## src/rtl/sloth_square_scheduler.sv

```systemverilog
// Round-robin scheduler: latches a 64-square request mask and grants each requesting
// square one at a time over a valid/ready handshake, rotating the start point across scans.
module sloth_square_scheduler #(
    parameter int NSQ  = 64,
    parameter int IDXW = 6
) (
    input  logic            clk,
    input  logic            rst_n,
    input  logic            start,
    input  logic            abort,
    input  logic [NSQ-1:0]  req_mask,
    output logic            grant_valid,
    output logic [IDXW-1:0] grant_idx,
    input  logic            grant_ready,
    output logic            busy,
    output logic            done,
    output logic [IDXW:0]   grant_count
);

    typedef enum logic [1:0] {
        IDLE,
        SCAN,
        OFFER,
        DONE
    } state_t;

    state_t          state;
    state_t          state_nxt;
    logic [NSQ-1:0]  pending;
    logic [IDXW-1:0] rr_ptr;

    logic [NSQ-1:0]  upper_pending;
    logic            hit_upper;
    logic            hit_any;
    logic [IDXW-1:0] idx_upper;
    logic [IDXW-1:0] idx_any;
    logic [IDXW-1:0] found_idx;
    logic            handshake;

    // Returns {found, index of lowest set bit}; scanning downward lets the lowest hit win.
    function automatic logic [IDXW:0] find_lowest(input logic [NSQ-1:0] vec);
        logic [IDXW:0] res;
        res = '0;
        for (int i = NSQ - 1; i >= 0; i--) begin
            if (vec[i]) res = {1'b1, IDXW'(i)};
        end
        return res;
    endfunction

    // Requests at or above the rotation pointer take precedence; otherwise wrap to the bottom.
    assign upper_pending          = pending & ({NSQ{1'b1}} << rr_ptr);
    assign {hit_upper, idx_upper} = find_lowest(upper_pending);
    assign {hit_any, idx_any}     = find_lowest(pending);
    assign found_idx              = hit_upper ? idx_upper : idx_any;

    // Outputs decode the state register only, so no input reaches them combinationally.
    assign grant_valid = (state == OFFER);
    assign busy        = (state == SCAN) || (state == OFFER);
    assign done        = (state == DONE);
    assign handshake   = grant_valid & grant_ready;

    always_ff @(posedge clk or negedge rst_n) begin
        if (!rst_n) state <= IDLE;
        else        state <= state_nxt;
    end

    always_comb begin
        // NOTE: default assigned first so every path drives state_nxt and no latch is inferred.
        state_nxt = state;
        case (state)
            IDLE:    if (start) state_nxt = SCAN;
            SCAN:    state_nxt = hit_any ? OFFER : DONE;
            OFFER:   if (handshake) state_nxt = SCAN;
            DONE:    state_nxt = IDLE;
            default: state_nxt = IDLE;
        endcase
        if (abort) state_nxt = IDLE;
    end

    always_ff @(posedge clk or negedge rst_n) begin
        if (!rst_n) begin
            pending     <= '0;
            rr_ptr      <= '0;
            grant_idx   <= '0;
            grant_count <= '0;
        end else if (abort) begin
            // NOTE: non-blocking assignments keep every register update tied to the same edge.
            pending <= '0;
        end else begin
            case (state)
                IDLE: begin
                    if (start) begin
                        pending     <= req_mask;
                        grant_count <= '0;
                    end
                end
                SCAN: begin
                    if (hit_any) grant_idx <= found_idx;
                end
                OFFER: begin
                    if (grant_ready) begin
                        pending[grant_idx] <= 1'b0;
                        grant_count        <= grant_count + (IDXW + 1)'(1);
                        rr_ptr             <= grant_idx + IDXW'(1);
                    end
                end
                default: ;
            endcase
        end
    end

endmodule

```

## config.mk

```make
export PLATFORM = asap7
export DESIGN_NAME = sloth_square_scheduler
export DESIGN_NICKNAME = d
export VERILOG_FILES = /design/src/rtl/sloth_square_scheduler.sv
export SDC_FILE = /design/constraint.sdc
export NUM_CORES = 1
export LEC_CHECK = 0
export BUFFER_PORTS_ARGS = -buffer_cell BUFx4_ASAP7_75t_R
export CAP_MARGIN = 0
export CORE_ASPECT_RATIO = 0.8
export CORE_MARGIN = 1
export CORE_UTILIZATION = 28
export CORNER = WC
export DETAILED_ROUTE_END_ITERATION = 8
export PLACE_DENSITY = 0.46
export SLEW_MARGIN = 0
export SYNTH_ARGS = -nofsm -noshare
export SYNTH_HDL_FRONTEND = slang
export SYNTH_SLANG_ARGS = --single-unit
```

## constraint.sdc

```tcl
# times in ps, capacitances in fF
create_clock -name clk -period 780 [get_ports clk]
set_input_delay 39 -clock clk [delete_from_list [all_inputs] [get_ports clk]]
set_output_delay 39 -clock clk [all_outputs]
set_load 3 [all_outputs]
```

-- Word-level counts from Yosys, hierarchy flattened
Index checks and enable logic that the tools add are counted.
W data, S select, Z words.
- register bits after elaboration: 85
- bits in latches: 0
- bits in writable memories: 0
- memory bits (read-only): 0
- input bits: 69
- output and inout port bits: 16
- logic and storage cells: 176
- memories kept: 0
- add/sub/neg operators: 2
- multiply operators: 0
- div/mod/pow operators: 0
- magnitude comparators: 2
- equal/unequal tests: 8
- shifts and indexed selects: 1
- multiplexer cells: 143
- bitwise operators: 5
- reductions and logical operators: 10
- operators with widths (operator ; number):
    $mux W7 ; 130
    $mux W64 ; 3
    $and A64 B64 Y64 ; 2
    $pmux W64 S2 ; 1
    $not A64 Y64 ; 1
    $shl A64 B6 Y64 const A ; 1
    $pmux W7 S2 ; 1
    $reduce_and A3 Y1 ; 3
    $pmux W2 S4 ; 1
    $add A7 B1 Y7 const B ; 1
    $lt A6 B7 Y1 const B ; 1
    $add A6 B1 Y6 const B ; 1
    $demux W1 S6 ; 1
    $ge A6 B1 Y1 const B ; 1
    $mux W2 ; 3
    $mux W6 ; 1
    $ne A3 B2 Y1 const B ; 2
    $eq A2 B2 Y1 const B ; 2
    $reduce_and A4 Y1 ; 1
    $ne A3 B3 Y1 const B ; 1
    $reduce_bool A3 Y1 ; 1
    $eq A2 B1 Y1 const B ; 1
    $logic_not A2 Y1 ; 1
    $mux W1 ; 2
    other kinds (8) ; 8

-- Longest topological paths before layout
- depth after elaboration: 67
- gate-level depth with buffers: 17

-- Worst setup path before layout
No wires, ideal clock.
- path kind: register to register
- start: register rr_ptr[2]
- end: register grant_idx[0]
- setup time: 39.4 ps
- arrival time: 774.7 ps
- slack: -34.1 ps
- cell stages (with the launch flop): 17
- path buffers: 1
- period minus slack after synthesis: 814.1 ps
- path through: DFFASRHQNx1 -> BUFx6f -> OR4x1 -> OA22x2 -> AO221x1 -> AO221x1 -> AND4x1 -> OA222x2 -> OA211x2 -> OR4x1 -> AND3x1 -> OR3x1 -> OA211x2 -> OA33x2 -> OR3x1 -> AO21x1 -> AOI221x1
- cells in the longest elaborated chain, start to end: 67
- RTL lines (item ; line ; RTL):
    start, declared ; 30 ; logic [IDXW-1:0] rr_ptr;
    start signal, assigned ; 104 ; rr_ptr <= grant_idx + IDXW'(1);
    $shl A64 B6 Y64 (*) ; 51 ; assign upper_pending = pending & ({NSQ{1'b1}} << rr_ptr);
    $and A64 B64 Y64 (*) ; 51 ;
    $mux W7 (63 in series) ; 45 ; if (vec[i]) res = {1'b1, IDXW'(i)};
    $mux W7 (*) ; 45 ;
    $mux W6 (*) ; 54 ; assign found_idx = hit_upper ? idx_upper : idx_any;
    end signal, assigned ; 98 ; if (hit_any) grant_idx <= found_idx;
    end, declared ; 13 ; output logic [IDXW-1:0] grant_idx,
Mark *: on every way between the ends. The rest lies on a longest branch, timed or not.
A chain may end at the register's enable or synchronous reset.

-- Worst setup path in the final report
- start: register rr_ptr[0]
- end: register grant_idx[0]
The elaborated chain is that of the path after synthesis.

==> flow_summary.toml <==
[run_status]
status = "finished with violations"
violations = "hold timing, setup timing"

[logic_synthesis]
synth.area.top_cells = "DFFASRHQNx1 (31%), AO21x1 (15%), AOI21x1 (9.0%)"
synth_top_flop_cell = "DFFASRHQNx1"
ys_seq_area_frac = 0.3106
syn_avg_cell_area_um2 = 0.1190
synth_top_area_share = 0.3106
synth_largest_area_cell = "DFFASRHQNx1"
ys_ff_latch = 85
synth.distinct_cells = 38
postSynthCellCount = 872
yosysWarnings = 1
syn-cell-area_um2 = 103.8
async_reset_ff_frac = 1.000

[worst_setup_path]
arrival_ps = 866
critPathKind = "register to register"
required_ps = 828
cp_max_fo = 6
crit_start = "rr_ptr[0]"
r2r-start = "rr_ptr[0]"
worst_setup_path_end_kind = "register"
start_kind = "register"

[pwr]
power_mw = 0.5516
vdd.ir_drop.worst_v = 0.001452
p_per_area_nw_per_um2 = 4164
leakage_nw = 1508

[floorplanning]
num_rows = 63
core-area_um2 = 365.6
io_pins = 85
start_util = 0.2838
die_h_um = 19.22
die_width_um = 23.52
die-area_um2 = 452.0

[clocking]
cts.clk_slew.worst_paths_ps = 26
clock-root-buffer = "BUFx8"
cts.sink_count = 85
cts_made_buffers = 9
cts_tree = "done"
htree_num_levels = 3
clk_latency_ps = 82
clk_path_buf_depth = 2

[worst_hold_path]
min_path_type = "input pin to asynchronous set/reset pin"

[placement]
detailed_place_hpwl_um = 2647
portBuffers = 84
place.gp.congestion = 0.6010
place_inst = 1214

[sta]
tns_ps = -65.07
post-route-period-util = 1.048
rsz0062_at_grt = "true"
finalMaxSlewViolations = 0
layout_setup_ws_ps = -37.79
fmax_mhz = 1223
setup_viol = 2
fin_skew_ps = 6.207
worstMarginPinSlew_ps = 238.7
hold-worst-slack_ps = -0.7109
slew_headroom = 0.2540
hold_viol_final = 2
finalCriticalPeriod_ps = 817.8

[global_routing]
grt_pass1_wl_um = 5026
grt-ovfl-total = 0
grt_use_total = 0.08982
grt_max_degree = 78
grt_pass1_vias = 8491

[route]
vias = 9703
drt_pass1_iterations = 4
ant_nets = 0
drt_iter0_drc = 209
wl_um = 3362
drcViolationCount = 0
routedWlPerCell_um = 2.572
avgViaCountPerCell = 7.424

[finish]
fillCellCount = 1918
fin_cells = 1307
final_util = 0.3624
layout_commonest_cell = "AO21x1"
drive_gt1_frac = 0.3497
diodes = 0
area_growth_pct = 27.68
fin_nets = 1245
final_cell_mix = "AO21x1 (180), BUFx2 (157), INVx1 (101)"

[flow_run]
max_cap_viol_count = 0
==> state kept, by name, summed over array words and instances (netlist names) <==
name	flops
grant_count	7
state	2
pending	64
rr_ptr	6
grant_idx	6
==> metal layers <==
metal | GRT usage | share of wire | wire length (um)
M7 | 0 | 0 | 0
M4 | 0.01973 | 0.067 | 226
M5 | 0.01387 | 0.017 | 58
M3 | 0.1607 | 0.44 | 1470
M6 | 0 | 0 | 0
M2 | 0.2452 | 0.48 | 1607
==> power breakdown <==
part	internal [mW]	leakage, nW	switching, mW	total [mW]
registers	0.0910	175	0.0220	0.113
clock network	0.0451	48.5	0.0408	0.0860
logic	0.168	1280	0.184	0.352
total	0.304	1510	0.246	0.552
==> area by class of cell <==
| class | instances | area (um2) | area share |
|---|---|---|---|
| repair buffers | 259 | 22.10 | 0.1669 |
| flip-flops and latches | 85 | 32.22 | 0.2432 |
| inverters | 101 | 4.418 | 0.03335 |
| clock inverters | 4 | 0.8311 | 0.006273 |
| well taps | 126 | 3.674 | 0.02773 |
| multi-input cells | 635 | 63.35 | 0.4782 |
| clock buffers | 12 | 2.158 | 0.01629 |
| tie cells | 85 | 3.718 | 0.02807 |
==> path summary, 6_finish.rpt <==
| kind | slack [ps] | to | cells after the start |
|---|---|---|---|
| max | -38 | grant_idx[0] | 16 |
| min | -0.7 | grant_count[4] | 1 |
| max reg2reg | -38 | grant_idx[0] | 16 |
| min reg2reg | 89 | grant_count[0] | 1 |
| max in group asynchronous | 566 | grant_idx[3] | 2 |
| min in group clk | 22 | pending[20] | 3 |
==> critical path, stage by stage (launching register included) <==
cell and delay (ps):
DFFASRHQNx1 118, BUFx3 44, OA31x2 40, OA21x2 40, AO21x1 40, AO221x1 49, AND4x1 26, OA222x2 46
OA211x2 50, OR4x1 57, AND3x1 27, OR3x1 40, OA211x2 54, OA33x2 56, OR3x1 45, AO21x1 33
AOI221x1 22
==> stage by stage <==
| step | area [um2] | setup slack [ps] | hold WS (ps) |
|---|---|---|---|
| 6_report | 132.5 | -37.79 | -0.7109 |
| 5_1_grt | 132.5 | -58.89 | 4.049 |
| 4_1_cts | 132.2 | -37.03 | 2.333 |
| 3_5_place_dp | 123.7 | -41.25 | 72.50 |
| 3_3_place_gp | 123.7 | -34.08 | 71.60 |
| 2_1_floorplan | 107.5 | -28.68 | 10.75 |
==> logic make-up after synthesis <==
kind of cell	count (synthesis)	share of synthesized area
simple gates	247	0.2173
other cells	1	0.0004216
xor+xnor	8	0.01237
flops	85	0.3106
compound gates	380	0.3800
buf+inv	151	0.07940
==> synthesized netlist by cell type, types with 2 or more instances <==
cell type,instances
AO21x1,181
INVx1,101
DFFASRHQNx1,85
AOI21x1,80
AND3x1,54
NAND2x1,45
BUFx2,44
OA21x2,44
NOR2x1,33
OA211x2,32
OR3x1,31
OR2x2,22
AND4x1,21
AND2x2,20
OAI21x1,19
OR4x1,11
XNOR2x2,7
AOI211x1,6
AND5x1,5
BUFx3,4
OA22x2,4
AO221x1,3
AO32x1,3
NAND3x1,2
NOR3x1,2
==> repair_timing <==
action                                 4_1_cts  5_1_grt
setup buffers                                8        3
setup endpoints to repair                    3        3
hold buffers                                65        1
gates cloned                                 0        0
pin swaps                                    2        5
endpoints found under the hold margin       64        1
resized for setup                            4        2
Power figures use the tool's default switching activity.
